===== config.mk =====
export PLATFORM = asap7
export DESIGN_NAME = rev_count_ctrl
export DESIGN_NICKNAME = d
export VERILOG_FILES = /design/src/rtl/rev_count_ctrl.sv
export SDC_FILE = /design/constraint.sdc
export NUM_CORES = 1
export LEC_CHECK = 0
export ABC_AREA = 1
export BUFFER_PORTS_ARGS = -buffer_cell BUFx2_ASAP7_75t_R
export CAP_MARGIN = 25
export CORE_MARGIN = 1
export CORE_UTILIZATION = 40
export CORNER = WC
export DETAILED_ROUTE_END_ITERATION = 10
export GPL_TIMING_DRIVEN = 0
export PLACE_DENSITY = 0.63
export SLEW_MARGIN = 10
export SYNTH_ARGS = -nofsm -noshare
export SYNTH_HDL_FRONTEND = slang
export SYNTH_SLANG_ARGS = --single-unit

===== constraint.sdc =====
# times in ps, capacitances in fF
create_clock -name clk -period 467 [get_ports clk]
set_input_delay 140.1 -clock clk [delete_from_list [all_inputs] [get_ports clk]]
set_output_delay 140.1 -clock clk [all_outputs]
set_load 0.5 [all_outputs]

===== src/rtl/rev_count_ctrl.sv =====
// rev_count_ctrl: run/pause/direction sequencer and tick generator for the stopwatch reversible counter.
// Build option REV_CTRL_WRAP_EN: a bound hit reloads the counter and keeps running instead of halting.
module rev_count_ctrl #(
    parameter int unsigned DIV_MAX = 5_000_000 - 1
) (
    input  logic        clk,
    input  logic        RST,
    input  logic        btn_run,
    input  logic        btn_dir,
    input  logic        btn_clr,
    input  logic [15:0] limit,
    input  logic [15:0] cnt_q,
    output logic        cnt_ce,
    output logic        cnt_up,
    output logic        cnt_clr,
    output logic        cnt_ld,
    output logic [15:0] cnt_ld_val,
    output logic [1:0]  state
);

    localparam int unsigned   PW        = (DIV_MAX > 0) ? $clog2(DIV_MAX + 1) : 1;
    localparam logic [PW-1:0] PRESC_MAX = PW'(DIV_MAX);

    typedef enum logic [1:0] {
        IDLE  = 2'd0,
        RUN   = 2'd1,
        PAUSE = 2'd2,
        HALT  = 2'd3
    } state_t;

    state_t        r_state, w_state_nx;
    logic [PW-1:0] r_presc, w_presc_nx;
    logic          r_run_prev, r_dir_prev, r_clr_prev;
    logic          r_run_ev, r_dir_ev, r_clr_ev;
    logic          r_dir_pend, w_pend_nx;
    logic          r_tick_d, w_tick_nx;
    logic          r_cnt_ce, w_ce_nx;
    logic          r_cnt_up, w_up_nx;
    logic          r_cnt_clr, w_clr_nx;
    logic          r_cnt_ld, w_ld_nx;
    logic [15:0]   r_cnt_ld_val, w_ld_val_nx;
    logic          w_bound_hit;

    assign w_bound_hit = r_cnt_up ? (cnt_q >= limit) : (cnt_q == 16'h0000);

    // NOTE: every output of this block is written a default first, so no path can infer a latch.
    always_comb begin
        w_state_nx  = r_state;
        w_presc_nx  = r_presc;
        w_ce_nx     = 1'b0;
        w_clr_nx    = 1'b0;
        w_ld_nx     = 1'b0;
        w_ld_val_nx = r_cnt_ld_val;
        w_tick_nx   = 1'b0;
        w_pend_nx   = r_dir_pend ^ r_dir_ev;
        // Direction reaches the counter only in the cycle after a tick, never alongside cnt_ce.
        w_up_nx     = (r_state != RUN || r_tick_d) ? r_dir_pend : r_cnt_up;

        if (r_clr_ev) begin
            w_clr_nx   = 1'b1;
            w_state_nx = IDLE;
            w_presc_nx = '0;
        end else begin
            case (r_state)
                IDLE: begin
                    if (r_run_ev) begin
                        w_state_nx = RUN;
                        w_presc_nx = '0;
                    end
                end
                RUN: begin
                    if (r_run_ev) begin
                        w_state_nx = PAUSE;
                    end else if (r_presc == PRESC_MAX) begin
                        w_presc_nx = '0;
                        w_tick_nx  = 1'b1;
                        if (!w_bound_hit) begin
                            w_ce_nx = 1'b1;
                        end else begin
`ifdef REV_CTRL_WRAP_EN
                            w_ld_nx     = 1'b1;
                            w_ld_val_nx = r_cnt_up ? 16'h0000 : limit;
`else
                            w_state_nx = HALT;
`endif
                        end
                    end else begin
                        w_presc_nx = r_presc + PW'(1);
                    end
                end
                PAUSE: begin
                    if (r_run_ev) w_state_nx = RUN;
                end
                HALT: begin
                    if (r_run_ev) begin
                        w_state_nx = RUN;
                        w_presc_nx = '0;
                        if (r_cnt_up) begin
                            w_clr_nx = 1'b1;
                        end else begin
                            w_ld_nx     = 1'b1;
                            w_ld_val_nx = limit;
                        end
                    end
                end
                default: w_state_nx = IDLE;
            endcase
        end
    end

    // NOTE: registers take <= so every flop samples the pre-edge values of the others.
    always_ff @(posedge clk) begin
        if (RST) begin
            r_run_prev   <= 1'b0;
            r_dir_prev   <= 1'b0;
            r_clr_prev   <= 1'b0;
            r_run_ev     <= 1'b0;
            r_dir_ev     <= 1'b0;
            r_clr_ev     <= 1'b0;
            r_state      <= IDLE;
            r_presc      <= '0;
            r_dir_pend   <= 1'b1;
            r_tick_d     <= 1'b0;
            r_cnt_ce     <= 1'b0;
            r_cnt_up     <= 1'b1;
            r_cnt_clr    <= 1'b0;
            r_cnt_ld     <= 1'b0;
            r_cnt_ld_val <= 16'h0000;
        end else begin
            r_run_prev   <= btn_run;
            r_dir_prev   <= btn_dir;
            r_clr_prev   <= btn_clr;
            r_run_ev     <= btn_run & ~r_run_prev;
            r_dir_ev     <= btn_dir & ~r_dir_prev;
            r_clr_ev     <= btn_clr & ~r_clr_prev;
            r_state      <= w_state_nx;
            r_presc      <= w_presc_nx;
            r_dir_pend   <= w_pend_nx;
            r_tick_d     <= w_tick_nx;
            r_cnt_ce     <= w_ce_nx;
            r_cnt_up     <= w_up_nx;
            r_cnt_clr    <= w_clr_nx;
            r_cnt_ld     <= w_ld_nx;
            r_cnt_ld_val <= w_ld_val_nx;
        end
    end

    assign cnt_ce     = r_cnt_ce;
    assign cnt_up     = r_cnt_up;
    assign cnt_clr    = r_cnt_clr;
    assign cnt_ld     = r_cnt_ld;
    assign cnt_ld_val = r_cnt_ld_val;
    assign state      = r_state;

endmodule

==> flow_metrics.tcl, run 1 <==
set metrics [dict create \
    place_congestion 0.520 \
    start_kind "flop" \
    crit_family "simple AND/OR/NAND/NOR gates" \
    holdPathStages 1 \
    die_y_um 12.7 \
    dr_wl_m4_um 48 \
    synth-main-ff-cell "DFFHQNx1" \
    hold_slack_ps 71.8 \
    synth_warnings 1 \
    drc 0 \
    place_area_um2 52.2 \
    crit_chain "NOR2x1 -> NAND2x1 -> NOR2x1 -> AND2x2 -> INVx1 -> OAI21x1 -> AOI21x1 -> BUFx6f -> AND3x1" \
    clock_skew_ps 6.01 \
    worst_path_largest_cell_delay_ps 111 \
    cts_root_buffer "BUFx4" \
    drt_iter0_markers 34 \
    p_int_mw 0.143 \
    synth.distinct_cells 30 \
    first_global_vias 3135 \
    initial_core_util_pct 40.8 \
    min-delay-start "r_run_prev" \
    syn_nets 428 \
    cts_sinks 53 \
    cts_tree "built" \
    drive_gt1_share_pct 33.8 \
    slew_headroom_pct 72.9 \
    numCtsBuffers 5 \
    synth_cells 391 \
    power_mw 0.196 \
    path_common_cell "NOR2x1" \
    power_density_mw_per_mm2 3660 \
    switching_power_mw 0.0518 \
    syn_avg_cell_area_um2 0.117 \
    design_area_um2 53.5 \
    setup_violations 0 \
    p_comb_share_pct 15.3 \
    min_path_type "reg2reg" \
    ff2ff_path_depth 9 \
    grt_first_pass_wirelength_um 1360 \
    nNetsFinal 497 \
    crit_slowest_cell "DFFHQNx1" \
    io_pins 59 \
    fin_crit_sh_pct 95.1 \
    r2r_start "r_presc[1]" \
    gr-usage-all-layers_pct 6.36 \
    overflow 0 \
    slew_viol_final 0 \
    max_freq_mhz 2250 \
    power_frac_clock_pct 29.9 \
    clock_latency_ps 87 \
    grt_max_degree 17 \
    period_needed_ps 444 \
    synth_seq_cells 53 \
    synth.area.top_cells "DFFHQNx1, NAND2x1, NOR2x1, INVx1, AND3x1" \
    postCtsHoldBufs 0 \
    htreeDepth 2 \
    hold_viol 0 \
    crit_fanout 8 \
    required_ps 533 \
    path_buf_inv 2 \
    wl_per_cell_um 1.54 \
    core_area_um2 112 \
    ant_nets 0 \
    synth.top_cell.area_share_pct 33.8 \
    dr.pass1.iters 4 \
    dieArea_um2 161 \
    ir_worst_vdd_uv 1590 \
    syn2layout_area_growth_pct 16.9 \
    tightest_slew_ps 86.7 \
    ys_seq_area_share_pct 33.8 \
    fillCellCount 602 \
    rsz0062_at_grt "no" \
    pwr-share-seq_pct 54.9 \
    num_rows 39 \
    critical_path_class "reg2reg" \
    worstReg2RegEnd "r_presc[12]" \
    synth_top_area_cell "DFFHQNx1" \
    wl_m2_um 353 \
    timing.setup.tns_ps 0 \
    crit_start "r_presc[1]" \
    async_reset_ff_share_pct 0 \
    dp_hpwl_um 676 \
    maxCapViolCount 0 \
    netlist_area_um2 45.7 \
    die-width_um 12.7 \
    multi_input_area_um2 25.2 \
    rrSetupSlack_ps 23 \
    p_leak_nw 670 \
    path_clk_slew_ps 45 \
    status "complete, no violations" \
    num_antenna_cells 0 \
    port_buffers 58 \
    routed_wl_um 830 \
    critPathCaptureType "flop" \
    worstHoldEndpoint "r_run_ev" \
    dr_wl_m3_um 379 \
    switching_share_pct 26.5 \
    cts.repair.resized 0 \
    postCtsSetupBuffers 0 \
    viasPerCell 5.95 \
    vias 3206 \
    ff_latch_area_um2 15.5 \
    cts_buffer_depth 2 \
    crit_arrival_ps 510 \
]
-- state kept, by name, summed over array words and instances, names as in the netlist --
name and count:
cnt_ce 1, cnt_ld_val 16, r_dir_prev 1, r_clr_ev 1, r_clr_prev 1, r_dir_ev 1, r_run_prev 1, r_presc 23
state 2, cnt_up 1, cnt_ld 1, r_tick_d 1, cnt_clr 1, r_run_ev 1, r_dir_pend 1
-- layout make-up --
class                   instances  share of cell area, %
flip-flops and latches         53                   28.9
inverters                      72                   6.06
clock buffers                   6                   1.34
plain buffers                  25                   3.44
well taps                      78                   4.26
clock inverters                 2                  0.273
multi-input cells             241                   47.1
repair buffers                 62                   8.62
-- cells in the final DEF, fill, tap and decap left out --
cell	instances
DFFHQNx1	53
XOR2x2	11
AND3x1	26
NOR2x1	41
AND5x1	2
AND2x2	15
BUFx4	5
BUFx10	1
NOR2x2	2
AO21x1	6
NAND2x2	1
NAND3x1	6
INVx1	69
NAND2x1	52
BUFx3	2
INVx5	1
INVx3	2
AOI22x1	2
OR2x2	1
INVx2	2
NAND3x2	3
AND4x1	3
BUFx6f	1
XNOR2x2	1
OAI21x1	14
AOI211x1	1
BUFx2	84
AND2x4	1
OR4x1	3
OR3x1	8
OA21x2	4
AOI21x1	19
OA211x2	18
MAJx2	1
-- worst max-delay path by stage --
| stage | end | depth (start not counted) |
|---|---|---|
| 6_report | r_presc[12] | 9 |
| 3_3_place_gp | r_presc[18] | 9 |
| 5_1_grt | r_presc[21] | 10 |
| 2_1_floorplan | r_presc[12] | 9 |
| 4_1_cts | r_presc[18] | 9 |
| 3_5_place_dp | r_presc[18] | 9 |
-- power groups by stage --
stage               Sequential [mW]  Clock, mW  Combinational, mW
CTS                           0.107     0.0603             0.0297
floorplan                     0.112          0             0.0204
global placement              0.112          0             0.0294
finish                        0.107     0.0585             0.0298
detailed placement            0.112          0             0.0296
global route                  0.107     0.0633             0.0317
-- synth_stat cells, types with 3 or more instances --
library cell,n
INVx1,69
DFFHQNx1,53
NAND2x1,52
NOR2x1,41
AND3x1,26
BUFx2,24
AOI21x1,19
OA211x2,18
AND2x2,15
OAI21x1,14
XOR2x2,11
OR3x1,8
AO21x1,6
NAND3x1,6
OA21x2,4
AND4x1,3
NAND3x2,3
OR4x1,3
-- through the flow --
step                setup slack, ps  instances  util (%)
floorplan                      45.7        391         -
global placement               15.2        527      46.6
detailed placement             9.97        527      46.6
CTS                            1.11        535      47.4
global route                   1.56        539      47.7
finish                         22.8        539      47.7
-- cell families after synthesis --
family          synth area share (%)
xor+xnor                        4.21
compound gates                  16.1
simple gates                    34.5
buf+inv                         11.1
fa+ha+maj                      0.287
flops                           33.8
-- per-layer routing --
metal / part of all wire [%] / vias up / global-route usage [%]
M5: 5.8 / 0 / 2.81
M3: 46 / 136 / 12.1
M2: 43 / 1656 / 14.2
M1: - / 1358 / -
M7: 0 / - / 0
M4: 5.8 / 56 / 2.09
M6: 0 / 0 / 0
No activity file was read; power rests on OpenSTA's default activity.
==> run 2: changes to the inputs <==
--- a/config.mk
+++ b/config.mk
@@ -8,12 +8,14 @@
 export ABC_AREA = 1
 export BUFFER_PORTS_ARGS = -buffer_cell BUFx2_ASAP7_75t_R
 export CAP_MARGIN = 25
+export CELL_PAD_IN_SITES_DETAIL_PLACEMENT = 1
+export CELL_PAD_IN_SITES_GLOBAL_PLACEMENT = 2
 export CORE_MARGIN = 1
-export CORE_UTILIZATION = 40
+export CORE_UTILIZATION = 32
 export CORNER = WC
 export DETAILED_ROUTE_END_ITERATION = 10
 export GPL_TIMING_DRIVEN = 0
-export PLACE_DENSITY = 0.63
+export PLACE_DENSITY = 0.79
 export SLEW_MARGIN = 10
 export SYNTH_ARGS = -nofsm -noshare
 export SYNTH_HDL_FRONTEND = slang
==> constraint.sdc (replaced) <==
# times in ps, capacitances in fF
create_clock -name clk -period 390 [get_ports clk]
set_input_delay 117 -clock clk [delete_from_list [all_inputs] [get_ports clk]]
set_output_delay 117 -clock clk [all_outputs]
set_load 0.5 [all_outputs]
==> run 2 against run 1 <==
Effect of this change:
- sequential share of layout area is 2.0 points lower
- sequential cell count stayed put
- register-to-register slack worse by 41 ps
- critical endpoint is now r_presc[16]
- the run now ends with setup timing unresolved
- worst hold slack worse by 20 ps
- clock power is 45% higher
- combinational power is 37% higher
- highest routed layer unchanged
- worst setup slack worse by 41 ps
- clock skew is 1.4 ps higher
- critical path depth is 1 higher
- non-clock buffer count is 19 higher
==> flow_metrics.tcl, run 2 (same netlist as run 1, synthesis figures left out) <==
set metrics [dict create \
    p_leak_nw 767 \
    start_kind "flop" \
    syn2layout_area_growth_pct 25.5 \
    critical_path_class "reg2reg" \
    pwr-share-seq_pct 50.5 \
    place_congestion 0.529 \
    drc 0 \
    die-width_um 14.0 \
    cts_tree "built" \
    routed_wl_um 1030 \
    clock_skew_ps 7.41 \
    die_y_um 14.0 \
    fillCellCount 946 \
    crit_start "state[1]" \
    vias 3354 \
    mostFrequentLayoutCells "BUFx2, INVx1, DFFHQNx1" \
    ant_nets 0 \
    largest_register "r_presc" \
    violations "setup timing" \
    p_comb_share_pct 16.1 \
    setup_ws_ps -18.6 \
    dr.pass1.iters 3 \
    core_area_um2 138 \
    clock_latency_ps 88 \
    num_rows 43 \
    hold_viol 0 \
    max_freq_mhz 2450 \
    final_util_pct 41.6 \
    layout_commonest_cell "BUFx2" \
    fin_crit_sh_pct 105 \
    min_path_type "in2reg" \
    grt_first_pass_wirelength_um 1640 \
    first_global_vias 3378 \
    cts_sinks 53 \
    power_frac_clock_pct 33.3 \
    maxCapViolCount 0 \
    largest_reg_flops 23 \
    numCtsBuffers 5 \
    tightest_slew_ps 85.5 \
    slew_headroom_pct 73.3 \
    grt_max_degree 17 \
    p_int_mw 0.189 \
    crit_fanout 5 \
    switching_share_pct 25.3 \
    critPathCaptureType "flop" \
    hold_slack_ps 52.2 \
    slew_viol_final 0 \
    min-delay-start "btn_run" \
    period_needed_ps 409 \
    crit_arrival_ps 477 \
    gr-usage-all-layers_pct 6.62 \
    path_clk_slew_ps 47 \
    drt_iter0_markers 33 \
    required_ps 458 \
    cts_root_buffer "BUFx4" \
    switching_power_mw 0.0643 \
    power_density_mw_per_mm2 4430 \
    dp_hpwl_um 801 \
    nNetsFinal 516 \
    postCtsHoldBufs 0 \
    dieArea_um2 195 \
    htreeDepth 2 \
    port_buffers 58 \
    r2r_start "state[1]" \
    setup_violations 15 \
    viasPerCell 5.93 \
    rsz0062_at_grt "yes" \
    drive_gt1_share_pct 39.8 \
    wl_per_cell_um 1.82 \
    ir_worst_vdd_uv 2720 \
    num_antenna_cells 0 \
    status "finished with violations" \
    io_pins 59 \
    overflow 0 \
    initial_core_util_pct 33.1 \
    cts_buffer_depth 2 \
]
==> run 2: cell count changes in the layout (fill, tap and decap cells not counted), moves of 2 or more <==
cell / delta
AND2x2: -2
BUFx12f: +2
INVx1: -3
BUFx3: +4
NAND2x2: +10
AND2x4: +2
NAND2x1: -10
BUFx2: +4
BUFx6f: +8
BUFx4f: +2
==> run 2: layer usage <==
layer	routed length [um]	GRT usage, %
M2	448	15.4
M3	488	13.1
M4	54	1.74
M5	36	1.96
M6	0	0
M7	0	0
==> run 2: final cells by class <==
type	count	area (um^2)	area share, %
tap	86	2.51	4.37
clock inverter	1	0.0729	0.127
multi-input combinational	241	26.0	45.4
timing repair buffer	96	7.65	13.3
buffer	10	1.24	2.16
sequential	53	15.5	26.9
inverter	72	3.32	5.80
clock buffer	7	1.06	1.86
==> run 2: worst paths after layout <==
| kind | endpoint | slack, ps | cells after the start |
|---|---|---|---|
| setup / recovery | r_presc[16] | -19 | 10 |
| hold / removal | r_run_ev | 52 | 2 |
| setup reg to reg | r_presc[16] | -19 | 10 |
| hold reg to reg | r_run_ev | 71 | 1 |
==> run 2: metrics by stage <==
step                      instance area [um^2]  setup WS, ps  cells  setup TNS, ps  total power [mW]
after global placement                    52.9         -63.8    535          -1114             0.170
after detailed placement                  52.9         -72.0    535          -1213             0.170
final                                     57.4         -18.6    566           -151             0.254
after CTS                                 56.5         -21.5    556           -229             0.254
after global routing                      57.4         -32.5    566           -371             0.262
after floorplan                           46.1         -28.0    391           -260             0.159
==> run 2: power by group through the flow <==
stage	sequential (mW)	clock, mW	combinational [mW]
after global routing	0.128	0.0900	0.0432
after floorplan	0.134	0	0.0245
final	0.128	0.0846	0.0409
after global placement	0.134	0	0.0358
after CTS	0.128	0.0870	0.0390
after detailed placement	0.134	0	0.0361
==> run 2: timing repair <==
item / 4_1_cts / 5_1_grt
cloned: 2 / 0
gates resized for setup: 25 / 11
endpoints found under the setup margin: 36 / 35
setup buffers: 23 / 14
pin swaps: 26 / 18
==> run 2: worst max-delay path, cell delays in order, from the launching register on <==
cell,delay [ps]
DFFHQNx1,112
INVx5,26
NOR2x2,25
NAND2x2,22
NAND2x1,21
OAI21x1,28
NOR2x2,36
NAND3x2,28
BUFx3,34
NAND2x1,14
AND3x1,40
==> run 3: changes to the inputs <==
--- a/config.mk
+++ b/config.mk
@@ -10,6 +10,7 @@
 export CAP_MARGIN = 25
 export CELL_PAD_IN_SITES_DETAIL_PLACEMENT = 1
 export CELL_PAD_IN_SITES_GLOBAL_PLACEMENT = 2
+export CORE_ASPECT_RATIO = 1.25
 export CORE_MARGIN = 1
 export CORE_UTILIZATION = 32
 export CORNER = WC
==> run 3 against run 2 <==
Effect of this change:
- combinational power fell by 2%
- design area fell by 0.84%
- critical endpoint is now r_presc[21]
- the run still ends with setup timing unresolved
- largest power group unchanged
- routed wire length fell by 4.6%
- worst hold slack improved by 2.5 ps
- register-to-register slack improved by 4 ps
==> flow_metrics.tcl, run 3 (same netlist as run 1, synthesis figures left out) <==
set metrics [dict create \
    status "finished with violations" \
    violations "setup timing" \
    vias 3242 \
    num_antenna_cells 0 \
    grt_first_pass_wirelength_um 1600 \
    crit_fanout 5 \
    maxCapViolCount 0 \
    rrSetupSlack_ps -15 \
    die_y_um 15.4 \
    cts_root_buffer "BUFx4" \
    slew_viol_final 0 \
    cts_buffer_depth 2 \
    place_congestion 0.511 \
    wl_per_cell_um 1.73 \
    layout_commonest_cell "BUFx2" \
    power_density_mw_per_mm2 4260 \
    syn2layout_area_growth_pct 24.4 \
    crit_arrival_ps 487 \
    design_area_um2 56.9 \
    dp_hpwl_um 798 \
    clock_skew_ps 6.22 \
    p_leak_nw 748 \
    mostFrequentLayoutCells "BUFx2, INVx1, DFFHQNx1" \
    io_pins 59 \
    viasPerCell 5.71 \
    min_path_type "in2reg" \
    period_needed_ps 405 \
    cts_tree "built" \
    drc 0 \
    cts_sinks 53 \
    nNetsFinal 506 \
    hold_slack_ps 54.7 \
    largest_register "r_presc" \
    drt_iter0_markers 28 \
    ant_nets 0 \
    ir_worst_vdd_uv 1540 \
    setup_violations 13 \
    fillCellCount 931 \
    fin_crit_sh_pct 104 \
    slew_headroom_pct 73.0 \
    largest_reg_flops 23 \
    place_area_um2 53.2 \
    routed_wl_um 981 \
    port_buffers 58 \
    first_global_vias 3533 \
    grt_max_degree 16 \
    start_kind "flop" \
    path_clk_slew_ps 42 \
    dr.pass1.iters 2 \
    finalNonFillerCells 568 \
    critPathCaptureType "flop" \
    gr-usage-all-layers_pct 6.30 \
    setup_ws_ps -14.9 \
    required_ps 472 \
    critical_path_class "reg2reg" \
    num_rows 49 \
    overflow 0 \
    clock_latency_ps 86 \
    hold_viol 0 \
    dieArea_um2 195 \
    initial_core_util_pct 32.5 \
    drive_gt1_share_pct 38.7 \
    timing.setup.tns_ps -100 \
    core_area_um2 141 \
    power_mw 0.242 \
    numCtsBuffers 5 \
    htreeDepth 2 \
    placedCellCount 547 \
    max_freq_mhz 2470 \
    rsz0062_at_grt "yes" \
    die-width_um 12.7 \
    tightest_slew_ps 86.3 \
]
-- run 3: final timing paths --
check,from,to,cells past startpoint
setup / recovery,state[1],r_presc[21],10
hold / removal,btn_dir,r_dir_ev,2
setup reg to reg,state[1],r_presc[21],10
hold reg to reg,r_clr_prev,r_clr_ev,1
-- run 3: per-stage QoR --
stage | util [%] | setup slack (ps)
floorplan | - | -28.0
global placement | 37.8 | -68.8
global route | 40.4 | -33.9
finish | 40.4 | -14.9
detailed placement | 37.8 | -71.5
CTS | 40.4 | -19.7
-- run 3: routing by layer --
| layer | GRT usage [%] | wire [um] | share of wire, % |
|---|---|---|---|
| M3 | 15.0 | 543 | 55 |
| M5 | 1.36 | 29 | 3.0 |
| M7 | 0 | 0 | 0 |
| M4 | 1.60 | 47 | 4.8 |
| M2 | 12.1 | 360 | 37 |
| M6 | 0 | 0 | 0 |
-- run 3: cell type report --
type,instances,area [um^2],share of cell area [%]
buffer,10,1.21,2.13
clock buffer,8,0.948,1.67
inverter,72,3.31,5.82
multi-input combinational,241,26.1,45.9
sequential,53,15.5,27.2
tap,98,2.86,5.02
timing repair buffer,86,7.01,12.3
-- run 3: timing repair --
| item | in CTS | in global routing |
|---|---|---|
| gates resized for setup | 22 | 13 |
| gates cloned | 2 | 0 |
| hold buffers | 0 | 0 |
| setup endpoints to repair | 36 | 36 |
| setup buffers | 18 | 8 |
| pin swaps | 13 | 23 |
-- run 3: power by group --
| part | total [mW] | switching, mW | internal (mW) |
|---|---|---|---|
| combinational | 0.0400 | 0.0212 | 0.0182 |
| clock | 0.0737 | 0.0398 | 0.0339 |
| sequential | 0.128 | 0.00103 | 0.127 |
-- run 3: worst max-delay path: stages, from the launching register on --
cell and delay, ps:
DFFHQNx1 109, INVx5 26, NOR2x2 24, NAND2x2 31, NAND2x1 20, OAI21x1 35
NOR2x2 38, NAND3x2 46, NOR2x2 30, AOI21x1 24, NOR2x1 18
